`src/rtl/inter_rr.sv`:
```
// N-master to M-slave request fabric: per-master FIFOs feeding per-slave arbiters and output registers.
// Define INTER_RR_EN for round-robin arbitration; otherwise the lowest master index wins.
module inter_rr #(
  parameter int unsigned NUM_MASTER = 2,
  parameter int unsigned NUM_SLAVE  = 2,
  parameter int unsigned ADDR_W     = 3,
  parameter int unsigned VAL_W      = 3,
  parameter int unsigned FIFO_DEPTH = 2,
  localparam int unsigned SEL_W     = $clog2(NUM_SLAVE),
  localparam int unsigned MW        = $clog2(NUM_MASTER),
  localparam int unsigned DW        = SEL_W + ADDR_W + VAL_W
) (
  input  logic                        clk,
  input  logic                        rst,
  input  logic [NUM_MASTER-1:0]       in_valid,
  input  logic [NUM_MASTER*DW-1:0]    data_in,
  output logic [NUM_MASTER-1:0]       in_ready,
  input  logic [NUM_SLAVE-1:0]        ready_slave,
  output logic [NUM_SLAVE-1:0]        valid_slave,
  output logic [NUM_SLAVE*ADDR_W-1:0] addr_out,
  output logic [NUM_SLAVE*VAL_W-1:0]  value_out,
  output logic [NUM_SLAVE*MW-1:0]     src_out,
  output logic [NUM_SLAVE-1:0]        handshake_slave
);

  localparam int unsigned PTR_W = $clog2(FIFO_DEPTH);
  localparam int unsigned CNT_W = $clog2(FIFO_DEPTH + 1);

  logic [DW-1:0]         r_mem  [NUM_MASTER][FIFO_DEPTH];
  logic [PTR_W-1:0]      r_wptr [NUM_MASTER];
  logic [PTR_W-1:0]      r_rptr [NUM_MASTER];
  logic [CNT_W-1:0]      r_cnt  [NUM_MASTER];

  logic [NUM_MASTER-1:0] w_full;
  logic [NUM_MASTER-1:0] w_empty;
  logic [NUM_MASTER-1:0] w_push;
  logic [NUM_MASTER-1:0] w_pop;
  logic [DW-1:0]         w_head     [NUM_MASTER];
  logic [SEL_W-1:0]      w_head_sel [NUM_MASTER];

  logic [NUM_MASTER-1:0] w_cand    [NUM_SLAVE];
  logic [NUM_SLAVE-1:0]  w_free;
  logic [NUM_SLAVE-1:0]  w_gnt;
  logic [MW-1:0]         w_gnt_idx [NUM_SLAVE];

  logic [NUM_SLAVE-1:0]  r_valid;
  logic [NUM_SLAVE-1:0]  r_hs;
  logic [ADDR_W-1:0]     r_addr [NUM_SLAVE];
  logic [VAL_W-1:0]      r_val  [NUM_SLAVE];
  logic [MW-1:0]         r_src  [NUM_SLAVE];

`ifdef INTER_RR_EN
  logic [MW-1:0]         r_ptr  [NUM_SLAVE];
`endif

  // FIFO status and head decode
  always_comb begin
    for (int i = 0; i < NUM_MASTER; i++) begin
      w_full[i]     = (r_cnt[i] == CNT_W'(FIFO_DEPTH));
      w_empty[i]    = (r_cnt[i] == '0);
      w_push[i]     = in_valid[i] & ~w_full[i];
      w_head[i]     = r_mem[i][r_rptr[i]];
      w_head_sel[i] = w_head[i][DW-1 -: SEL_W];
    end
  end

  assign in_ready = ~w_full;

  always_ff @(posedge clk) begin
    for (int i = 0; i < NUM_MASTER; i++) begin
      if (w_push[i]) r_mem[i][r_wptr[i]] <= data_in[i*DW +: DW];
    end
  end

  always_ff @(posedge clk or posedge rst) begin
    if (rst) begin
      for (int i = 0; i < NUM_MASTER; i++) begin
        r_wptr[i] <= '0;
        r_rptr[i] <= '0;
        r_cnt[i]  <= '0;
      end
    end else begin
      for (int i = 0; i < NUM_MASTER; i++) begin
        if (w_push[i]) r_wptr[i] <= r_wptr[i] + PTR_W'(1);
        if (w_pop[i])  r_rptr[i] <= r_rptr[i] + PTR_W'(1);
        r_cnt[i] <= r_cnt[i] + CNT_W'(w_push[i]) - CNT_W'(w_pop[i]);
      end
    end
  end

  // Per-slave arbitration: search starts at the priority pointer (or master 0) and wraps
  always_comb begin
    int unsigned base;
    int unsigned k;
    base = 0;
    k    = 0;
    for (int j = 0; j < NUM_SLAVE; j++) begin
      w_free[j]    = ~r_valid[j] | ready_slave[j];
      w_gnt[j]     = 1'b0;
      w_gnt_idx[j] = '0;
      for (int i = 0; i < NUM_MASTER; i++) begin
        w_cand[j][i] = ~w_empty[i] & (w_head_sel[i] == SEL_W'(j));
      end
`ifdef INTER_RR_EN
      base = 32'(r_ptr[j]);
`else
      base = 0;
`endif
      for (int unsigned off = 0; off < NUM_MASTER; off++) begin
        k = (base + off) % NUM_MASTER;
        if (!w_gnt[j] && w_cand[j][MW'(k)]) begin
          w_gnt[j]     = 1'b1;
          w_gnt_idx[j] = MW'(k);
        end
      end
    end
  end

  // A head targets one slave only, so at most one slave pops any given master
  always_comb begin
    w_pop = '0;
    for (int i = 0; i < NUM_MASTER; i++) begin
      for (int j = 0; j < NUM_SLAVE; j++) begin
        if (w_free[j] && w_gnt[j] && (w_gnt_idx[j] == MW'(i))) w_pop[i] = 1'b1;
      end
    end
  end

  always_ff @(posedge clk or posedge rst) begin
    if (rst) begin
      r_valid <= '0;
      r_hs    <= '0;
      for (int j = 0; j < NUM_SLAVE; j++) begin
        r_addr[j] <= '0;
        r_val[j]  <= '0;
        r_src[j]  <= '0;
      end
    end else begin
      r_hs <= r_valid & ready_slave;
      for (int j = 0; j < NUM_SLAVE; j++) begin
        if (w_free[j]) begin
          r_valid[j] <= w_gnt[j];
          if (w_gnt[j]) begin
            r_addr[j] <= w_head[w_gnt_idx[j]][VAL_W +: ADDR_W];
            r_val[j]  <= w_head[w_gnt_idx[j]][VAL_W-1:0];
            r_src[j]  <= w_gnt_idx[j];
          end
        end
      end
    end
  end

`ifdef INTER_RR_EN
  // Winner drops to lowest priority for the next round
  always_ff @(posedge clk or posedge rst) begin
    if (rst) begin
      for (int j = 0; j < NUM_SLAVE; j++) r_ptr[j] <= '0;
    end else begin
      for (int j = 0; j < NUM_SLAVE; j++) begin
        if (w_free[j] && w_gnt[j]) begin
          r_ptr[j] <= (w_gnt_idx[j] == MW'(NUM_MASTER - 1)) ? '0 : w_gnt_idx[j] + MW'(1);
        end
      end
    end
  end
`endif

  assign valid_slave     = r_valid;
  assign handshake_slave = r_hs;

  for (genvar j = 0; j < NUM_SLAVE; j++) begin : g_out
    assign addr_out[j*ADDR_W +: ADDR_W] = r_addr[j];
    assign value_out[j*VAL_W +: VAL_W]  = r_val[j];
    assign src_out[j*MW +: MW]          = r_src[j];
  end

endmodule
```
`config.mk`:
```
export PLATFORM = ihp-sg13g2
export DESIGN_NAME = inter_rr
export DESIGN_NICKNAME = d
export VERILOG_FILES = /design/src/rtl/inter_rr.sv
export SDC_FILE = /design/constraint.sdc
export NUM_CORES = 1
export LEC_CHECK = 0
export BUFFER_PORTS_ARGS = -buffer_cell sg13g2_buf_4
export CAP_MARGIN = 40
export CORE_MARGIN = 30
export CORE_UTILIZATION = 50
export CTS_BUF_LIST = sg13g2_buf_4
export CTS_CLUSTER_DIAMETER = 30
export DETAILED_ROUTE_END_ITERATION = 16
export PLACE_DENSITY = 0.73
export SLEW_MARGIN = 40
export SYNTH_ARGS = -nofsm -noshare
export SYNTH_HDL_FRONTEND = slang
export SYNTH_SLANG_ARGS = --single-unit
```
`constraint.sdc`:
```
create_clock -name clk -period 1.44 [get_ports clk]
set_input_delay 0.288 -clock clk [delete_from_list [all_inputs] [get_ports clk]]
set_output_delay 0.288 -clock clk [all_outputs]
set_load 0.02 [all_outputs]
```
==> metrics.txt, run 1 <==
initial antenna violation count=0; chip height=156 um; Worst Path Arrival=1.28 ns; status=finished, final reports clean; most common cell after layout, fill and taps aside=mux2_1; Design Power=6.60 mW; Clock Latency Late Sink=0.23 ns; Max-Cap Viols=0; Fmax=0.863 GHz; Fin Clk Skew=0.00239 ns; CTS sink cnt=54; most frequent CP cell=mux2_1; VDD IR max=7.10 mV; Pleak=258 nW; worst path required time=1.56 ns; minimum clock period=1.16 ns; largest net degree at the start of global routing=9; most frequent cells in the layout=mux2_1, dfrbpq_1, buf_4; combinational share of power=0.405; Synth Register Bits=54; GRT Util Overall=0.0418; number of core rows=25; Slew HR=0.906; crit-path cells=mux2_2 > or2_1 > a22oi_1 > mux2_1 > mux2_1; switching share of power=0.249; reg2reg path depth=5; r2r setup slk=0.28 ns; vias in the first global route=1576; CP Capture Point=r_cnt[1]; total gr overflow=0; dpl hpwl=5780 um; CTS Buffer Depth=2; register share of total power=0.515; Gate Count Post-Synth=185; Setup CP Type=reg2reg; initial DRC count=41; Remaining DRCs=0; CP max stage delay=0.21 ns; FF-to-FF Start=r_rptr[1]; worst hold path class=in2reg; Core Region=0.00903 mm^2; capturing element type of the critical path=register; die width=156 um; Multi-input gate area=0.00183 mm^2; NetSw=1.64 mW; post_cts resized=0; # setup viols final=0; # hold bufs at CTS=0; drt wl/cell=27.1 um; fraction of layout cells with a size suffix above 1=0.246; Yosys cell types=28; global-route wire length before repair=10700 um; full die area=0.0244 mm^2; Finished Layout Cells=264; P&R area growth vs syn=18.0%; register area=0.00265 mm^2; CP Launch Point=r_rptr[1]; CTS buffer count=9; Cells after DPL=253; diodes inserted=0; number of H-tree levels=3; Pre-antenna DRT Iters=4; max-fanout violation count=0; CP max FO=4; crit share post-route=0.804; internal power=4.96 mW; Critical R2R Capture=r_cnt[1]; setup_tns=0 ns; Worst Max-Slew Pin Slew=0.235 ns; Synth Area per Inst=25.0 um^2; Post CTS Setup Buffer Count=0; Final ANT Viol Nets=0; Max Slew Vio Count=0; clk root buf=buf_4; Netlist Area Pre-Place=0.00463 mm^2; Clock Power Share=0.080; Vias/cell=5.42; RSZ-0062 raised after global routing=false; IO buf count=39; Final Hold Viols=0; CP startpoint kind=register; pwr dens=1210 mW/mm^2; CTS tree=done; Clk pin slew, worst setup/hold paths=0.05 ns; Starting Density=0.513; Final GP Congestion=0.491; Yosys Warn Count=1; Routed WL=7160 um; Ports=40; routed vias=1430; Main synth FF type=dfrbpq_1; Seq/Total Area, Yosys=0.572; Filler Cell Count=462; tap cells=0; Final nets=284; Slowest cell on crit path=dfrbpq_1
==> power by group through the flow <==
| stage | Combinational [mW] | Sequential (mW) | Clock [mW] |
|---|---|---|---|
| after floorplan | 2.05 | 3.48 | 0 |
| after global placement | 2.68 | 3.42 | 0 |
| after detailed placement | 2.71 | 3.44 | 0 |
| after CTS | 2.71 | 3.41 | 0.551 |
| after global routing | 2.88 | 3.47 | 0.607 |
| final | 2.67 | 3.40 | 0.531 |
==> critical path, delay by kind of cell (launching register included) <==
kind,cells,cell delay [ns]
muxes,3,0.52
AOI/OAI and AO/OA,1,0.18
and+or+nand+nor,1,0.14
DFF,1,0.21
==> synthesized netlist by cell type, drive strengths merged (3+ instances only) <==
cell type	number	area (um^2)
nand2b	6	54.4
xnor2	8	116
inv	3	16.3
dfrbpq	54	2650
and2	4	36.3
or2	3	29.0
nand2	4	36.3
nor2	10	87.1
mux2	70	1280
buf	6	127
==> cell families (layout without fill, tap and decap cells) <==
group	count (synthesis)	count (layout)	synth area share
other	1	28	0.00157
and+or+nand+nor	34	34	0.0702
buffers and inverters	9	61	0.0310
DFF	54	54	0.572
AOI/OAI and AO/OA	7	7	0.0168
xor gates and xnor gates	10	10	0.0314
muxes	70	70	0.278
==> area by class of cell <==
cell class | count | area share
tie | 28 | 0.0372
inverter | 3 | 0.00299
sequential | 54 | 0.484
clock inverter | 2 | 0.00199
multi-input combinational | 121 | 0.335
clock buffer | 9 | 0.0239
timing repair buffer | 47 | 0.114
==> worst min-delay path by stage <==
stage | from | end | cells after the start
final | ready_slave[1] | handshake_slave[1] | 2
after global routing | ready_slave[1] | handshake_slave[1] | 2
after CTS | ready_slave[0] | handshake_slave[0] | 2
after detailed placement | valid_slave[1] | handshake_slave[1] | 1
after global placement | valid_slave[1] | handshake_slave[1] | 1
after floorplan | r_wptr[0] | r_wptr[0] | 1
==> flip-flops by register name, indices dropped and copies added (netlist names) <==
register         flops
valid_slave          2
r_wptr               2
src_out              2
addr_out             6
r_cnt                4
r_mem               28
r_rptr               2
value_out            6
handshake_slave      2
==> routing by layer <==
metal / up-vias / wire (um) / part of all wire / track usage
Metal4: 0 / 56 / 0.0078 / 0
Metal5: - / 0 / 0 / 0
Metal3: 8 / 3200 / 0.45 / 0.0695
Metal2: 597 / 3910 / 0.55 / 0.101
Metal1: 825 / - / - / -
==> metrics by stage <==
| stage | hold WS (ns) | setup WS (ns) | area (um^2) | util |
|---|---|---|---|---|
| 2_1_floorplan | 0.281 | 0.261 | 4820 | - |
| 3_3_place_gp | 0.281 | 0.211 | 5320 | 0.590 |
| 3_5_place_dp | 0.281 | 0.166 | 5320 | 0.590 |
| 4_1_cts | 0.204 | 0.279 | 5460 | 0.605 |
| 5_1_grt | 0.189 | 0.192 | 5460 | 0.605 |
| 6_report | 0.213 | 0.282 | 5460 | 0.605 |
Note: power is estimated with default switching activity, not from simulation.
==> run 2: changes to the inputs <==
--- a/config.mk
+++ b/config.mk
@@ -12,7 +12,7 @@
 export CTS_BUF_LIST = sg13g2_buf_4
 export CTS_CLUSTER_DIAMETER = 30
 export DETAILED_ROUTE_END_ITERATION = 16
-export PLACE_DENSITY = 0.73
+export PLACE_DENSITY = 0.76
 export SLEW_MARGIN = 40
 export SYNTH_ARGS = -nofsm -noshare
 export SYNTH_HDL_FRONTEND = slang
==> constraint.sdc (replaced) <==
create_clock -name clk -period 1 [get_ports clk]
set_input_delay 0.2 -clock clk [delete_from_list [all_inputs] [get_ports clk]]
set_output_delay 0.2 -clock clk [all_outputs]
set_load 0.02 [all_outputs]
==> run 2 against run 1 <==
The run now ends with setup timing unresolved. Sequential power is 44% higher. Cell count is 14% higher. Count of clock-buffer cells in the layout stayed put. Combinational power is 67% higher. Critical endpoint is now r_cnt[3]. Largest cell class unchanged. Highest routed layer is now Metal5.
==> metrics.txt, run 2 (synthesis results as in run 1) <==
WHS Path Cells=2; failing checks=setup timing; crit-path cells=mux2_2 > nor2b_2 > buf_1 > a221oi_1 > xor2_1 > mux2_1; Clock Power Share=0.081; tap cells=0; Clk pin slew, worst setup/hold paths=0.05 ns; Slowest cell on crit path=dfrbpq_2; number of core rows=25; Pre-antenna DRT Iters=4; Final GP Congestion=0.499; worst hold path class=in2reg; # setup viols final=17; largest net degree at the start of global routing=9; RSZ-0062 raised after global routing=true; IO buf count=39; stages on the worst setup path=6; worst path required time=1.12 ns; number of H-tree levels=3; GRT Util Overall=0.0450; dpl hpwl=6150 um; crit share post-route=1.09; Fin Clk Skew=0.00619 ns; drt wl/cell=25.4 um; Ports=40; critical path's top delay family=multiplexers; CTS Buffer Depth=2; Slew HR=0.885; internal power=7.61 mW; Clock Latency Late Sink=0.24 ns; Detail Route Metal3 WL=3420 um; CTS tree=done; Setup CP Type=reg2reg; switching share of power=0.250; Final nets=316; initial antenna violation count=0; WL Metal2=4080 um; Worst Path Arrival=1.22 ns; full die area=0.0244 mm^2; NetSw=2.54 mW; most frequent cells in the layout=mux2_1, dfrbpq_1, buf_4; Max-Cap Viols=0; minimum clock period=1.09 ns; post-placement cell area=0.00561 mm^2; CP max FO=4; fraction of layout cells with a size suffix above 1=0.279; Final ANT Viol Nets=0; WHS=0.115 ns; vias in the first global route=1725; Pleak=243 nW; die width=156 um; crit path buf inv count=1; reg2reg path depth=6; CTS sink cnt=54; P&R area growth vs syn=27.1%; max-fanout violation count=0; VDD IR max=13.6 mV; combinational share of power=0.438; clk root buf=buf_4; total gr overflow=0; Worst Max-Slew Pin Slew=0.289 ns; initial DRC count=63; Fmax=0.914 GHz; routed vias=1587; final instance area=0.00588 mm^2; register share of total power=0.481; Max Slew Vio Count=0; max reg flops=28; Metal4 Routed Length=98 um; status=complete, but fails checks; chip height=156 um; Core Region=0.00903 mm^2; capturing element type of the critical path=register; Vias/cell=5.27; pwr dens=1730 mW/mm^2; Remaining DRCs=0; Routed WL=7640 um; CTS buffer count=9; diodes inserted=0; # hold bufs at CTS=0; global-route wire length before repair=11900 um; CP max stage delay=0.19 ns; Starting Density=0.513; Worst Setup Slack, final=-0.0939 ns; CP startpoint kind=register; Final Hold Viols=0; most common cell after layout, fill and taps aside=mux2_1
run 2: cell types whose count changed in the layout (fill, tap and decap cells not counted), moves of 4 or more:
| cell | change |
|---|---|
| buf_1 | +19 |
| buf_8 | +8 |
| inv_1 | +5 |
| buf_2 | +4 |
run 2: per-layer routing:
layer   up-vias  track usage  share of wire
Metal1      892            -              -
Metal2      680        0.112           0.53
Metal3       13       0.0727           0.45
Metal4        2            0          0.013
Metal5        -            0         0.0047
run 2: timing repair:
action / in CTS / in global routing
endpoints found under the hold margin: 0 / 0
setup buffers: 9 / 4
pin swaps: 11 / 5
gates resized for setup: 4 / 5
setup endpoints to repair: 23 / 29
run 2: layout make-up:
| type | count | area [um^2] |
|---|---|---|
| Tie cell | 28 | 203 |
| Inverter | 3 | 16.3 |
| Clock inverter | 7 | 38.1 |
| Sequential cell | 54 | 2650 |
| Fill cell | 426 | 3140 |
| Multi-Input combinational cell | 121 | 1850 |
| Clock buffer | 9 | 131 |
| Timing Repair Buffer | 79 | 1000 |
run 2: power by group through the flow:
stage	registers, mW	clock network [mW]	logic [mW]
global placement	4.92	0	4.21
finish	4.88	0.826	4.45
global route	4.97	0.925	4.79
CTS	4.90	0.856	4.43
floorplan	5.02	0	2.98
detailed placement	4.93	0	4.30
run 2: path summary, 6_finish.rpt:
path	from	endpoint	slack, ns
max in group asynchronous	rst	addr_out[5]	0.47
worst max-delay path	r_rptr[1]	r_cnt[3]	-0.09
worst max register to register	r_rptr[1]	r_cnt[3]	-0.09
min in group asynchronous	rst	r_cnt[0]	0.41
worst min register to register	valid_slave[1]	handshake_slave[1]	0.29
worst min-delay path	ready_slave[1]	handshake_slave[1]	0.12
run 2: metrics by stage:
stage	setup slack [ns]	TNS [ns]	std cells	util	total power, mW
after floorplan	-0.162	-1.04	212	-	8.00
after global placement	-0.0968	-1.19	277	0.622	9.13
after detailed placement	-0.101	-1.24	277	0.622	9.23
after CTS	-0.0931	-0.654	302	0.650	10.2
after global routing	-0.135	-1.47	301	0.652	10.7
final	-0.0939	-0.571	301	0.652	10.2
==> run 3: changes to the inputs <==
--- a/config.mk
+++ b/config.mk
@@ -7,6 +7,7 @@
 export LEC_CHECK = 0
 export BUFFER_PORTS_ARGS = -buffer_cell sg13g2_buf_4
 export CAP_MARGIN = 40
+export CORE_ASPECT_RATIO = 0.75
 export CORE_MARGIN = 30
 export CORE_UTILIZATION = 50
 export CTS_BUF_LIST = sg13g2_buf_4
==> run 3 against run 2 <==
The flow still finishes with violations (setup timing). Sequential cell count did not move. Sequential power hardly changed. Die area rose by 0.49%. First-iteration DRC count shrank 29%. Power decreased by 0.95%. Fmax is 1.6% higher. Via count shrank 3.0%. Clock skew is essentially flat. Register-to-register slack gained 0.02 ns. Routed wire length down 1.8%. Hold slack better by 0.0061 ns. Design area decreased by 0.80%. Highest routed layer is now Metal4.
==> metrics.txt, run 3 (synthesis results as in run 1) <==
status=complete, but fails checks; failing checks=setup timing; CTS sink cnt=54; CTS Buffer Depth=2; P&R area growth vs syn=26.1%; GRT Util Overall=0.0429; Slew HR=0.915; Critical R2R Capture=addr_out[0]; max reg flops=28; die width=171 um; initial antenna violation count=0; Final ANT Viol Nets=0; diodes inserted=0; Worst Max-Slew Pin Slew=0.214 ns; Fin Clk Skew=0.00662 ns; routed vias=1539; drt wl/cell=25.2 um; most common cell after layout, fill and taps aside=mux2_1; total gr overflow=0; Max-Cap Viols=0; Worst Setup Slack, final=-0.0769 ns; number of H-tree levels=3; number of core rows=21; chip height=143 um; IO buf count=39; initial DRC count=45; Core Region=0.00876 mm^2; Clock Latency Late Sink=0.23 ns; Final GP Congestion=0.494; clk root buf=buf_4; dpl hpwl=5940 um; largest net degree at the start of global routing=9; Ports=40; r2r setup slk=-0.08 ns; Final Hold Viols=0; most frequent cells in the layout=mux2_1, dfrbpq_1, buf_4; CP max FO=6; full die area=0.0245 mm^2; pwr dens=1720 mW/mm^2; Max Slew Vio Count=0; CP Launch Point=r_rptr[1]; CTS tree=done; global-route wire length before repair=11300 um; Setup CP Type=reg2reg; Final nets=313; Clk pin slew, worst setup/hold paths=0.05 ns; tap cells=0; Remaining DRCs=0; crit share post-route=1.08; Pre-antenna DRT Iters=2; vias in the first global route=1750; worst path required time=1.12 ns; pre-CTS WS=-0.0749 ns; Pleak=222 nW; Worst Path Arrival=1.20 ns; # setup viols final=16; minimum clock period=1.08 ns; Routed WL=7500 um; Fmax=0.929 GHz; RSZ-0062 raised after global routing=true; worst hold path class=in2reg; Vias/cell=5.18; max-fanout violation count=0; reg2reg path depth=5; VDD IR max=24.5 mV; Starting Density=0.528; Design Power=10.1 mW; fraction of layout cells with a size suffix above 1=0.290; FF-to-FF Start=r_rptr[1]; CTS buffer count=9; CP Capture Point=addr_out[0]; CP startpoint kind=register; capturing element type of the critical path=register
run 3: worst min path at each step:
stage	startpoint	to	slack, ns	cells past startpoint
after CTS	ready_slave[1]	handshake_slave[1]	0.11	2
after global placement	valid_slave[1]	handshake_slave[1]	0.28	1
after floorplan	r_wptr[0]	r_wptr[0]	0.28	1
after detailed placement	valid_slave[1]	handshake_slave[1]	0.29	1
final	ready_slave[1]	handshake_slave[1]	0.12	2
after global routing	ready_slave[1]	handshake_slave[1]	0.1	2
run 3: critical path, cell delays in order, from the launching register on:
cell	delay [ns]
dfrbpq_2	0.20
mux2_2	0.19
or2_1	0.15
nand2_2	0.12
mux2_1	0.19
mux2_1	0.11
run 3: power breakdown:
part	internal (mW)	switching (mW)
sequential	4.49	0.382
clock	0.350	0.454
combinational	2.72	1.66
run 3: final cells by class:
class | instances | area, um^2
tie | 28 | 203
multi-input combinational | 121 | 1850
timing repair buffer | 76 | 951
sequential | 54 | 2650
inverter | 3 | 16.3
clock inverter | 6 | 32.7
clock buffer | 9 | 131
fill | 429 | 2930
run 3: repair_timing:
action | CTS | global route
setup buffers | 1 | 2
endpoints found under the setup margin | 25 | 41
gates resized for setup | 5 | 7
gates cloned | 0 | 0
hold buffers | 0 | 0
pin swaps | 4 | 5
run 3: per-stage QoR:
step | hold WS [ns] | TNS [ns] | utilization | std cells | area [um^2]
floorplan | 0.281 | -1.04 | - | 212 | 4840
global placement | 0.279 | -0.480 | 0.640 | 279 | 5610
detailed placement | 0.290 | -0.814 | 0.640 | 279 | 5610
CTS | 0.105 | -0.593 | 0.661 | 295 | 5790
global route | 0.0989 | -1.65 | 0.666 | 297 | 5840
finish | 0.121 | -0.853 | 0.666 | 297 | 5840
run 3: metal layers:
layer   vias to the layer above  share of wire  track usage  wire length, um
Metal1                      881              -            -                -
Metal2                      656           0.51       0.0961             3850
Metal3                        2           0.49       0.0775             3640
Metal4                        0        0.00080            0                6
Metal5                        -              0            0                0
